## src/rtl/multicycle_control.sv

```systemverilog
// Main control FSM for the multicycle RV32I core.
// Steps each instruction through fetch, decode, execute, memory and writeback.
// Waits on the memory ready handshake and on the optional mul/div unit.
// Halts on illegal opcodes and counts retired instructions.
// Datapath strobes are decoded from the current state, the registered instruction
// class and the live handshake inputs. They are all zero in IDLE, which reset forces
// asynchronously.
module multicycle_control #(
  parameter bit          MEM_WAIT     = 1'b1,
  parameter bit          HAS_MULDIV   = 1'b1,
  parameter bit          ILLEGAL_HALT = 1'b1,
  parameter int unsigned CNT_W        = 32
) (
  input  logic             clk,
  input  logic             rst_n,
  input  logic [6:0]       Opcode,
  input  logic             Funct7_0,
  input  logic             MemReady,
  input  logic             BranchTaken,
  input  logic             MulDivDone,
  output logic             InstrFetch,
  output logic             IRWrite,
  output logic             PCWrite,
  output logic [1:0]       PCSrc,
  output logic [1:0]       ALUSrcA,
  output logic             ALUSrcB,
  output logic [1:0]       ALUOp,
  output logic             MemRead,
  output logic             MemWrite,
  output logic             MulDivStart,
  output logic             RegWrite,
  output logic [1:0]       WBSel,
  output logic             Halt,
  output logic [CNT_W-1:0] InstRet,
  output logic [2:0]       State
);

  // The encoding doubles as the debug State output.
  typedef enum logic [2:0] {
    StIdle    = 3'd0,
    StFetch   = 3'd1,
    StDecode  = 3'd2,
    StExec    = 3'd3,
    StMem     = 3'd4,
    StWb      = 3'd5,
    StMulWait = 3'd6,
    StHalt    = 3'd7
  } state_e;

  typedef enum logic [3:0] {
    ClsNone  = 4'd0,
    ClsR     = 4'd1,
    ClsI     = 4'd2,
    ClsLoad  = 4'd3,
    ClsStore = 4'd4,
    ClsBr    = 4'd5,
    ClsJal   = 4'd6,
    ClsJalr  = 4'd7,
    ClsLui   = 4'd8,
    ClsAuipc = 4'd9
  } cls_e;

  localparam logic [6:0] OpR     = 7'b0110011;
  localparam logic [6:0] OpI     = 7'b0010011;
  localparam logic [6:0] OpLoad  = 7'b0000011;
  localparam logic [6:0] OpStore = 7'b0100011;
  localparam logic [6:0] OpBr    = 7'b1100011;
  localparam logic [6:0] OpJal   = 7'b1101111;
  localparam logic [6:0] OpJalr  = 7'b1100111;
  localparam logic [6:0] OpLui   = 7'b0110111;
  localparam logic [6:0] OpAuipc = 7'b0010111;

  state_e           r_state;
  cls_e             r_cls;
  logic             r_mul;
  logic [CNT_W-1:0] r_instret;

  state_e w_state_d;
  cls_e   w_cls_d;
  cls_e   w_dec_cls;
  logic   w_mul_d;
  logic   w_retire;
  logic   w_mem_ready;

  // With single-cycle memory every access completes immediately.
  assign w_mem_ready = MEM_WAIT ? MemReady : 1'b1;

  // Classify the opcode held in the instruction register.
  always_comb begin
    w_dec_cls = ClsNone;
    unique case (Opcode)
      OpR:     w_dec_cls = ClsR;
      OpI:     w_dec_cls = ClsI;
      OpLoad:  w_dec_cls = ClsLoad;
      OpStore: w_dec_cls = ClsStore;
      OpBr:    w_dec_cls = ClsBr;
      OpJal:   w_dec_cls = ClsJal;
      OpJalr:  w_dec_cls = ClsJalr;
      OpLui:   w_dec_cls = ClsLui;
      OpAuipc: w_dec_cls = ClsAuipc;
      default: w_dec_cls = ClsNone;
    endcase
  end

  // Next state, class capture and retire pulse.
  always_comb begin
    w_state_d = r_state;
    w_cls_d   = r_cls;
    w_mul_d   = r_mul;
    w_retire  = 1'b0;
    unique case (r_state)
      StIdle: w_state_d = StFetch;
      StFetch: begin
        if (w_mem_ready) w_state_d = StDecode;
      end
      StDecode: begin
        w_cls_d = w_dec_cls;
        w_mul_d = HAS_MULDIV & Funct7_0;
        if (w_dec_cls == ClsNone) begin
          // Unknown opcodes either stop the core or are skipped without counting.
          w_state_d = ILLEGAL_HALT ? StHalt : StFetch;
        end else begin
          w_state_d = StExec;
        end
      end
      StExec: begin
        unique case (r_cls)
          ClsR:            w_state_d = r_mul ? StMulWait : StWb;
          ClsI, ClsAuipc:  w_state_d = StWb;
          ClsLoad, ClsStore: w_state_d = StMem;
          ClsBr, ClsJal, ClsJalr, ClsLui: begin
            w_state_d = StFetch;
            w_retire  = 1'b1;
          end
          default:         w_state_d = StFetch;
        endcase
      end
      StMem: begin
        if (w_mem_ready) begin
          if (r_cls == ClsLoad) begin
            w_state_d = StWb;
          end else begin
            w_state_d = StFetch;
            w_retire  = 1'b1;
          end
        end
      end
      StMulWait: begin
        if (MulDivDone) w_state_d = StWb;
      end
      StWb: begin
        w_state_d = StFetch;
        w_retire  = 1'b1;
      end
      StHalt: w_state_d = StHalt;
      default: w_state_d = StIdle;
    endcase
  end

  // State, class and retired-instruction counter registers.
  always_ff @(posedge clk or negedge rst_n) begin
    if (!rst_n) begin
      r_state   <= StIdle;
      r_cls     <= ClsNone;
      r_mul     <= 1'b0;
      r_instret <= '0;
    end else begin
      r_state <= w_state_d;
      r_cls   <= w_cls_d;
      r_mul   <= w_mul_d;
      if (w_retire) r_instret <= r_instret + CNT_W'(1);
    end
  end

  // Datapath strobes for the current state and class.
  always_comb begin
    InstrFetch  = 1'b0;
    IRWrite     = 1'b0;
    PCWrite     = 1'b0;
    PCSrc       = 2'b00;
    ALUSrcA     = 2'b00;
    ALUSrcB     = 1'b0;
    ALUOp       = 2'b00;
    MemRead     = 1'b0;
    MemWrite    = 1'b0;
    MulDivStart = 1'b0;
    RegWrite    = 1'b0;
    WBSel       = 2'b00;
    Halt        = 1'b0;
    unique case (r_state)
      StFetch: begin
        InstrFetch = 1'b1;
        MemRead    = 1'b1;
        IRWrite    = w_mem_ready;
        PCWrite    = w_mem_ready;
      end
      StExec: begin
        unique case (r_cls)
          ClsR: begin
            ALUOp       = 2'b10;
            MulDivStart = r_mul;
          end
          ClsI: begin
            ALUOp   = 2'b11;
            ALUSrcB = 1'b1;
          end
          ClsLoad, ClsStore: ALUSrcB = 1'b1;
          ClsBr: begin
            ALUOp   = 2'b01;
            PCWrite = BranchTaken;
            PCSrc   = BranchTaken ? 2'b01 : 2'b00;
          end
          ClsJal: begin
            RegWrite = 1'b1;
            WBSel    = 2'b10;
            PCWrite  = 1'b1;
            PCSrc    = 2'b01;
          end
          ClsJalr: begin
            ALUSrcB  = 1'b1;
            RegWrite = 1'b1;
            WBSel    = 2'b10;
            PCWrite  = 1'b1;
            PCSrc    = 2'b10;
          end
          ClsLui: begin
            RegWrite = 1'b1;
            WBSel    = 2'b11;
          end
          ClsAuipc: begin
            ALUSrcA = 2'b01;
            ALUSrcB = 1'b1;
          end
          default: ;
        endcase
      end
      StMem: begin
        MemRead  = (r_cls == ClsLoad);
        MemWrite = (r_cls == ClsStore);
      end
      StWb: begin
        RegWrite = 1'b1;
        WBSel    = (r_cls == ClsLoad) ? 2'b01 : 2'b00;
      end
      StHalt: Halt = 1'b1;
      default: ;
    endcase
  end

  assign InstRet = r_instret;
  assign State   = r_state;

endmodule

```

## config.mk

```make
export PLATFORM = ihp-sg13g2
export DESIGN_NAME = multicycle_control
export DESIGN_NICKNAME = d
export VERILOG_FILES = /design/src/rtl/multicycle_control.sv
export SDC_FILE = /design/constraint.sdc
export NUM_CORES = 1
export LEC_CHECK = 0
export BUFFER_PORTS_ARGS = -buffer_cell sg13g2_buf_1
export CAP_MARGIN = 30
export CORE_AREA = 18 18 103 127
export CTS_CLUSTER_SIZE = 8
export DETAILED_ROUTE_END_ITERATION = 8
export DIE_AREA = 0 0 121 145
export MAX_ROUTING_LAYER = Metal4
export PLACE_DENSITY = 0.77
export SLEW_MARGIN = 40
export SYNTH_ARGS = -nofsm -noshare
export SYNTH_HDL_FRONTEND = slang
export SYNTH_SLANG_ARGS = --single-unit
export TNS_END_PERCENT = 1
```

## constraint.sdc

```tcl
create_clock -name clk -period 1.4 [get_ports clk]
set_clock_uncertainty 0.15 [all_clocks]
set_input_delay 0.21 -clock clk [delete_from_list [all_inputs] [get_ports clk]]
set_output_delay 0.21 -clock clk [all_outputs]
set_load 0.01 [all_outputs]
```

==> out/qor.yml, run 1 <==
synthesis:
  synth-seq-cells: 40
  netlist.area_leader.share: 0.454
  synth_largest_area_cell: "dfrbpq_1"
  synth.area.top_cells: "dfrbpq_1 (45%), xnor2_1 (5.7%), xor2_1 (5.4%)"
  synthCells: 265
  syn_nets: 278
  synthFlopType: "dfrbpq_1"
  synth_area_um2: 4320
  yosys_warnings: 1
  yosysSeqAreaShare: 0.454
  yosysUniqueCellTypes: 31
  avgSynthCellArea_um2: 16.3
placement:
  dp_hpwl_um: 7030
  io_buffers: 63
  dpl_cell_area_um2: 5150
  routabilityCongestion: 0.672
sta:
  setup_ws_ps: -75.4
  fmax_ghz: 0.678
  hold-worst-slack_ps: 24.4
  fanout_violations: 0
  period_share: 1.05
  fin_tns_setup_ps: -234
  slew_violations: 0
  rsz0062_at_grt: "true"
  period_needed_ps: 1480
  finalSetupViolations: 9
  hold_viol_final: 0
  worst_pin_slew_ps: 249
  slew_headroom: 0.901
layout:
  drive_gt1_frac: 0.175
  layout_common_cells: "buf_1 (118), dfrbpq_1 (31), nor2_1 (24)"
  syn_to_final_growth_pct: 27.9
  utilization: 0.618
  design_area_um2: 5520
  antenna_cells: 0
  fin_nets: 414
  register_area_um2: 1980
  multiInputGateArea_um2: 2170
  fillerInstances: 492
  final_common_cell: "buf_1"
routing:
  vias: 2221
  drc: 0
  wl_um: 8870
  final_antenna_net_count: 0
  wl_per_cell_um: 21.9
  via_per_inst: 5.48
  first_pass_iters: 4
  drtIter0Drc: 166
floorplan:
  die_h_um: 145
  core_um2: 8940
  start_util: 0.483
  n_tap_cell: 0
  ioPinCount: 65
  rows: 28
  die_w_um: 121
  dieArea_um2: 17500
status:
  violations: "setup timing"
  status: "finished with violations"
setup_path:
  crit_end: "InstRet[31]"
  crit_start: "InstRet[8]"
  start_kind: "flop"
  crit_fanout: 4
  crit_type: "flop to flop"
  ff2ff_setup_slack_ps: -80
  end_kind: "flop"
  rr_endpoint: "InstRet[31]"
  required_ps: 1350
  r2r-start: "InstRet[8]"
  cp.arrival_ps: 1430
  rr_worst_depth: 7
power_and_ir_drop:
  switchingPower_uw: 954
  total_power_mw: 3.45
  pwr-share-seq: 0.523
  ir_drop_mv: 9.20
  swShare: 0.277
  internal_power_mw: 2.49
  power-per-cell-area_nw_per_um2: 624
  power.share.clock: 0.156
  leakage_nw: 238
  p_comb_frac: 0.322
clock_tree:
  path_clk_slew_ps: 40
  clk_path_buf_depth: 2
  cts-root-buf: "buf_4"
  cts_tree: "done"
  cts.sinks: 40
  insertion_delay_ps: 230
  cts_max_level: 3
  cts_buffers: 9
worst_hold_path:
  hp-class: "primary input to flop"
  min_path_cells: 2
global_routing:
  grt_pass1_wl_um: 14400
  gr-total-overflow: 0
  grt_max_degree: 9
  antenna_found_initial: 0
  grt_pass1_vias: 2300
  grt_usage: 0.0996
flow_run:
  drv_cap: 0
==> timing repair <==
action / in CTS / in global routing
pin swaps: 8 / 10
endpoints found under the setup margin: 19 / 43
endpoints found under the hold margin: 0 / 0
hold buffers: 0 / 0
resized for setup: 13 / 30
setup buffers: 6 / 1
==> stage by stage <==
step	cells	worst slack (ps)
floorplan	265	-69.1
global placement	383	-13.7
detailed placement	383	-83.3
CTS	404	-58.5
global route	405	-167
finish	405	-75.4
==> sequential cells by signal (all words and copies together) (netlist names) <==
signal   cells
InstRet     32
r_mul        1
r_cls        4
State        3
==> worst min-delay path by stage <==
stage,start,slack (ps),endpoint
5_1_grt,Funct7_0,6,r_mul
2_1_floorplan,InstRet[8],130,InstRet[8]
3_5_place_dp,InstRet[31],120,InstRet[31]
3_3_place_gp,InstRet[31],120,InstRet[31]
4_1_cts,Funct7_0,10,r_mul
6_report,Funct7_0,20,r_mul
==> power by group through the flow <==
stage	Sequential (mW)	Clock [mW]	Combinational, mW
5_1_grt	1.82	0.600	1.24
3_5_place_dp	1.81	0	0.998
4_1_cts	1.80	0.554	1.04
3_3_place_gp	1.81	0	0.984
6_report	1.80	0.537	1.11
2_1_floorplan	1.82	0	0.585
==> synth_stat cells, drive strengths merged, types with 8 or more instances <==
cell type and instances:
dfrbpq 40, a21oi 15, xnor2 17, nor3 20, nand2b 9, buf 11
nand2 23, nand3 8, nor2 30, inv 16, xor2 16
==> layout make-up <==
class | instances | area share
Tie cell | 1 | 0.00131
Timing Repair Buffer | 136 | 0.201
Clock buffer | 15 | 0.0315
Sequential cell | 40 | 0.358
Inverter | 16 | 0.0158
Multi-Input combinational cell | 197 | 0.393
==> per-layer routing <==
metal   up-vias  routed length [um]  GRT usage
Metal1     1209                   -          -
Metal4        0                 307          0
Metal2      965                5130      0.198
Metal5        -                   0          -
Metal3       47                3430      0.100
==> critical path, cell delays in order (launching register included) <==
cell,delay (ps)
dfrbpq_2,190
and4_1,170
nand4_1,140
or4_1,230
or2_2,150
buf_4,90
nor4_2,100
xor2_1,130
==> logic make-up after synthesis <==
kind of cell,count (synthesis),synth area share
AND/OR/NAND/NOR,130,0.294
XOR/XNOR,33,0.111
AO/OA/AOI/OAI,32,0.0773
flip-flops,40,0.454
multiplexers,2,0.00840
buffers and inverters,27,0.0546
other,1,0.00168
(Power assumes the default switching activity.)
==> run 2, diff against run 1 <==
==> constraint.sdc (replaced) <==
create_clock -name clk -period 1.4 [get_ports clk]
set_clock_uncertainty 0.15 [all_clocks]
set_input_delay 0.14 -clock clk [delete_from_list [all_inputs] [get_ports clk]]
set_output_delay 0.14 -clock clk [all_outputs]
set_load 0.01 [all_outputs]
==> run 2 against run 1 <==
Against the previous run: the flow still finishes with violations (setup timing); final area is 0.66% lower; critical path depth stayed put; global-route usage is 0.39 points lower; die area stayed put; largest power group unchanged.
==> out/qor.yml, run 2 (synthesized netlist as in run 1, its figures left out) <==
status:
  status: "finished with violations"
  violations: "setup timing"
global_routing:
  grt_pass1_vias: 2245  # -2.4%
  grt_usage: 0.0956  # -0.00391
  grt_max_degree: 9  # unchanged
  antenna_found_initial: 0  # unchanged
  gr-total-overflow: 0  # unchanged
  grt_pass1_wl_um: 13800  # -4.1%
layout:
  antenna_cells: 0  # unchanged
  fin_nets: 411  # -0.72%
  fillerInstances: 508  # +3.3%
  final_common_cell: "buf_1"
  drive_gt1_frac: 0.157  # -0.0186
  syn_to_final_growth_pct: 27.0
  largest_reg_flops: 32  # unchanged
  layout_common_cells: "buf_1 (118), dfrbpq_1 (33), nor2_1 (24)"
clock_tree:
  cts-root-buf: "buf_4"
  insertion_delay_ps: 230  # about the same
  cts_buffers: 9  # unchanged
  clk_path_buf_depth: 2  # unchanged
  path_clk_slew_ps: 40  # about the same
  cts_tree: "done"
  cts.sinks: 40  # unchanged
  cts_max_level: 3  # unchanged
floorplan:
  rows: 28  # unchanged
  die_w_um: 121  # unchanged
  start_util: 0.483  # unchanged
  die_h_um: 145  # unchanged
  dieArea_um2: 17500  # unchanged
  ioPinCount: 65  # unchanged
  core_um2: 8940  # unchanged
  n_tap_cell: 0  # unchanged
routing:
  drc: 0  # unchanged
  metal2Wirelength_um: 5020  # -2.2%
  via_per_inst: 5.44  # -0.75%
  wl_per_cell_um: 21.3  # -3.0%
  vias: 2188  # -1.5%
  metal3_length_um: 3280  # -4.4%
  first_pass_iters: 4  # unchanged
  drtIter0Drc: 115  # -31%
  final_antenna_net_count: 0  # unchanged
  wl_metal4_um: 246  # -20%
  wl_um: 8550  # -3.7%
sta:
  worst_pin_slew_ps: 230  # -19.0 ps
  finalSetupViolations: 6  # -3
  fmax_ghz: 0.691  # +1.9%
  slew_headroom: 0.908  # +0.00759
  period_needed_ps: 1450  # -27.3 ps
  rsz0062_at_grt: "true"
  period_share: 1.03  # -0.0195
  fin_tns_setup_ps: -140  # +94.4 ps
  hold_viol_final: 0  # unchanged
  fanout_violations: 0  # unchanged
  slew_violations: 0  # unchanged
  setup_ws_ps: -48.1  # +27.3 ps
worst_hold_path:
  hp-class: "primary input to flop"
  min_path_cells: 3  # +1
flow_run:
  drv_cap: 0  # unchanged
placement:
  routabilityCongestion: 0.660  # -1.7%
  io_buffers: 63  # unchanged
  dp_hpwl_um: 7030  # about the same
power_and_ir_drop:
  leakage_nw: 236  # -1.1%
  internal_power_mw: 2.46  # -1.3%
  swShare: 0.280  # +0.00311
  p_comb_frac: 0.312  # -0.010
  power.share.clock: 0.159  # +0.003
  total_power_mw: 3.42  # -0.89%
  power-per-cell-area_nw_per_um2: 623  # -0.23%
  pwr-share-seq: 0.529  # +0.006
  ir_drop_mv: 6.61  # -28%
  switchingPower_uw: 956  # +0.23%
setup_path:
  start_kind: "flop"
  end_kind: "flop"
  cp.arrival_ps: 1400  # -30 ps
  crit_chain: "and4_1, nand4_1, or4_1, or2_2, buf_1, nor3_2, xnor2_1"
  cp_num_cells: 7  # unchanged
  worst-path-buf-inv: 1  # unchanged
  path_delay_family: "simple AND/OR/NAND/NOR gates"
  crit_type: "flop to flop"
  crit_fanout: 5  # +1
  required_ps: 1350  # about the same
  slowest_stage: "or4_1"
  rr_worst_depth: 7  # unchanged
  slowest_delay_ps: 230  # about the same
run 2: cell types whose count changed in the layout (fill, tap and decap cells not counted), moves of 2 or more:
cell / change
dfrbpq_2: -2
nor2b_1: +2
nand2_2: +2
nand2_1: -2
nor2b_2: -2
dfrbpq_1: +2
buf_4: -4
run 2: path summary, 6_finish.rpt:
kind / startpoint / to / slack [ps]
min in group asynchronous: rst_n / InstRet[3] / 90
setup reg to reg: InstRet[8] / InstRet[29] / -50
hold / removal: MulDivDone / State[0] / 30
hold reg to reg: InstRet[31] / InstRet[31] / 130
max in group asynchronous: rst_n / r_mul / 710
setup / recovery: InstRet[8] / InstRet[29] / -50
run 2: layout make-up:
type	count	area, um2	area share
Timing Repair Buffer	133	1080	0.197
Tie cell	1	7.26	0.00132
Clock buffer	15	174	0.0317
Inverter	16	87.1	0.0159
Sequential cell	40	1970	0.359
Multi-Input combinational cell	197	2160	0.394
run 2: stage by stage:
stage | std cells | instance area [um2] | worst slack, ps | utilization | hold WS, ps
3_3_place_gp | 383 | 5190 | -15.1 | 0.580 | 116
2_1_floorplan | 265 | 4330 | -69.1 | - | 87.0
3_5_place_dp | 383 | 5190 | -51.1 | 0.580 | 125
4_1_cts | 399 | 5390 | -64.4 | 0.603 | 11.7
6_report | 402 | 5490 | -48.1 | 0.614 | 28.3
5_1_grt | 402 | 5490 | -160 | 0.614 | 17.8
run 2: worst min-delay path: stages:
cell      delay (ps)
buf_1             60
o21ai_1          100
a221oi_1          70
run 2: power by group through the flow:
stage | clock network [mW] | logic [mW] | registers [mW]
2_1_floorplan | 0 | 0.585 | 1.82
3_3_place_gp | 0 | 0.973 | 1.81
3_5_place_dp | 0 | 0.986 | 1.81
4_1_cts | 0.556 | 1.01 | 1.80
5_1_grt | 0.603 | 1.18 | 1.82
6_report | 0.542 | 1.07 | 1.81
run 2: metal layers:
layer	up-vias	track usage	share of wire
Metal1	1197	-	-
Metal2	954	0.192	0.59
Metal3	37	0.0931	0.38
Metal4	0	0.00207	0.029
Metal5	-	-	0
run 2: timing repair:
action / 4_1_cts / 5_1_grt
setup endpoints to repair: 14 / 33
endpoints found under the hold margin: 1 / 0
setup buffers: 0 / 3
pin swaps: 1 / 11
hold buffers: 1 / 0
gates cloned: 0 / 0
resized for setup: 6 / 23
==> run 3, diff against run 2 <==
--- a/config.mk
+++ b/config.mk
@@ -7,12 +7,13 @@
 export LEC_CHECK = 0
 export BUFFER_PORTS_ARGS = -buffer_cell sg13g2_buf_1
 export CAP_MARGIN = 30
-export CORE_AREA = 18 18 103 127
+export CORE_AREA = 18 18 141 95
 export CTS_CLUSTER_SIZE = 8
 export DETAILED_ROUTE_END_ITERATION = 8
-export DIE_AREA = 0 0 121 145
+export DIE_AREA = 0 0 159 113
 export MAX_ROUTING_LAYER = Metal4
-export PLACE_DENSITY = 0.77
+export PLACE_DENSITY = 0.76
+export SKIP_CTS_REPAIR_TIMING = 1
 export SLEW_MARGIN = 40
 export SYNTH_ARGS = -nofsm -noshare
 export SYNTH_HDL_FRONTEND = slang
==> run 3 against run 2 <==
Against the previous run: critical path type unchanged; clock power increased by 2%; the run still ends with setup timing unresolved; wire length up 2.8%; largest cell class unchanged; non-clock buffer count up 2.
==> out/qor.yml, run 3 (synthesized netlist as in run 1, its figures left out) <==
status:
  status: "finished with violations"
  violations: "setup timing"
power_and_ir_drop:
  power-per-cell-area_nw_per_um2: 634  # +1.7%
  ir_drop_mv: 10.6  # +60%
  total_power_mw: 3.50  # +2.5%
  leakage_nw: 259  # +9.9%
layout:
  register_area_um2: 1980  # +0.37%
  post_layout_nonfiller_instances: 405  # +0.75%
  final_common_cell: "buf_1"
  syn_to_final_growth_pct: 28.0
  multiInputGateArea_um2: 2160  # about the same
  layout_common_cells: "buf_1 (122), dfrbpq_1 (29), nor2_1 (27)"
  fin_nets: 413  # +0.49%
  largest_reg_flops: 32  # unchanged
  utilization: 0.598  # -0.0162
  fillerInstances: 517  # +1.8%
  antenna_cells: 0  # unchanged
  drive_gt1_frac: 0.160  # +0.00378
routing:
  final_antenna_net_count: 0  # unchanged
  wl_um: 8790  # +2.8%
  vias: 2231  # +2.0%
  drc: 0  # unchanged
  wl_per_cell_um: 21.7  # +2.1%
  first_pass_iters: 4  # unchanged
  drtIter0Drc: 97  # -16%
  via_per_inst: 5.51  # +1.2%
sta:
  period_needed_ps: 1440  # -9.81 ps
  finalSetupViolations: 5  # -1
  slew_violations: 0  # unchanged
  period_share: 1.03  # -0.00701
  setup_ws_ps: -38.3  # +9.81 ps
  hold-worst-slack_ps: 35.7  # +7.49 ps
  worst_pin_slew_ps: 221  # -9.09 ps
  fanout_violations: 0  # unchanged
  rsz0062_at_grt: "true"
  fmax_ghz: 0.695  # +0.68%
  slew_headroom: 0.912  # +0.00363
  hold_viol_final: 0  # unchanged
setup_path:
  cp.arrival_ps: 1390  # about the same
  crit_fanout: 5  # unchanged
  start_kind: "flop"
  end_kind: "flop"
  required_ps: 1360  # about the same
  crit_type: "flop to flop"
floorplan:
  dieArea_um2: 18000  # +2.4%
  die_h_um: 113  # -22%
  ioPinCount: 65  # unchanged
  n_tap_cell: 0  # unchanged
  start_util: 0.467  # -0.0163
  rows: 20  # -29%
  core_um2: 9250  # +3.5%
  die_w_um: 159  # +31%
global_routing:
  grt_pass1_wl_um: 13900  # +1.1%
  grt_max_degree: 9  # unchanged
  grt_pass1_vias: 2409  # +7.3%
  gr-total-overflow: 0  # unchanged
  antenna_found_initial: 0  # unchanged
  grt_usage: 0.0942  # -0.00146
clock_tree:
  cts_buffers: 9  # unchanged
  path_clk_slew_ps: 40  # about the same
  cts.sinks: 40  # unchanged
  cts_tree: "done"
  cts-root-buf: "buf_4"
  clk_path_buf_depth: 2  # unchanged
  insertion_delay_ps: 230  # about the same
  cts_max_level: 3  # unchanged
placement:
  routabilityCongestion: 0.624  # -5.4%
  placedCellCount: 386  # +0.78%
  pre_cts_slack_ps: -87.0  # -35.9 ps
  dp_hpwl_um: 7300  # +3.9%
  io_buffers: 63  # unchanged
flow_run:
  drv_cap: 0  # unchanged
worst_hold_path:
  hp-class: "primary input to flop"
-- run 3: changes by cell type in the layout (fill, tap and decap cells not counted), sizes merged --
| cell | change |
|---|---|
| buf | +3 |
-- run 3: critical path, stage by stage, from the launching register on --
cell      delay (ps)
dfrbpq_2         200
and4_1           160
nand4_1          140
or4_1            250
or2_2            180
nor4_2           120
xor2_1           120
-- run 3: final cells by class --
type,count,area share
tie cells,1,0.00131
multi-input cells,197,0.391
clock buffers,16,0.0328
flip-flops and latches,40,0.358
repair buffers,135,0.201
inverters,16,0.0157
-- run 3: power breakdown --
part | switching [mW] | internal [mW]
registers | 0.0921 | 1.72
logic | 0.618 | 0.523
clock network | 0.262 | 0.291
-- run 3: stage by stage --
step | cell area, um2 | TNS (ps)
finish | 5530 | -99.4
global placement | 5200 | -97.4
floorplan | 4330 | -555
global route | 5530 | -1820
CTS | 5390 | -1060
detailed placement | 5200 | -418
-- run 3: final timing paths --
path | startpoint | end | slack (ps) | cells past startpoint
worst min register to register | InstRet[31] | InstRet[31] | 120 | 1
worst min-delay path | Opcode[4] | r_cls[3] | 40 | 4
min in group asynchronous | rst_n | InstRet[19] | 70 | 1
worst max register to register | InstRet[20] | InstRet[30] | -40 | 6
max in group asynchronous | rst_n | InstRet[22] | 740 | 2
worst max-delay path | InstRet[20] | InstRet[30] | -40 | 6
-- run 3: layer usage --
layer,vias up,GRT usage,routed length (um)
Metal3,20,0.123,4340
Metal4,0,0,58
Metal5,-,-,0
Metal2,1008,0.148,4390
Metal1,1203,-,-
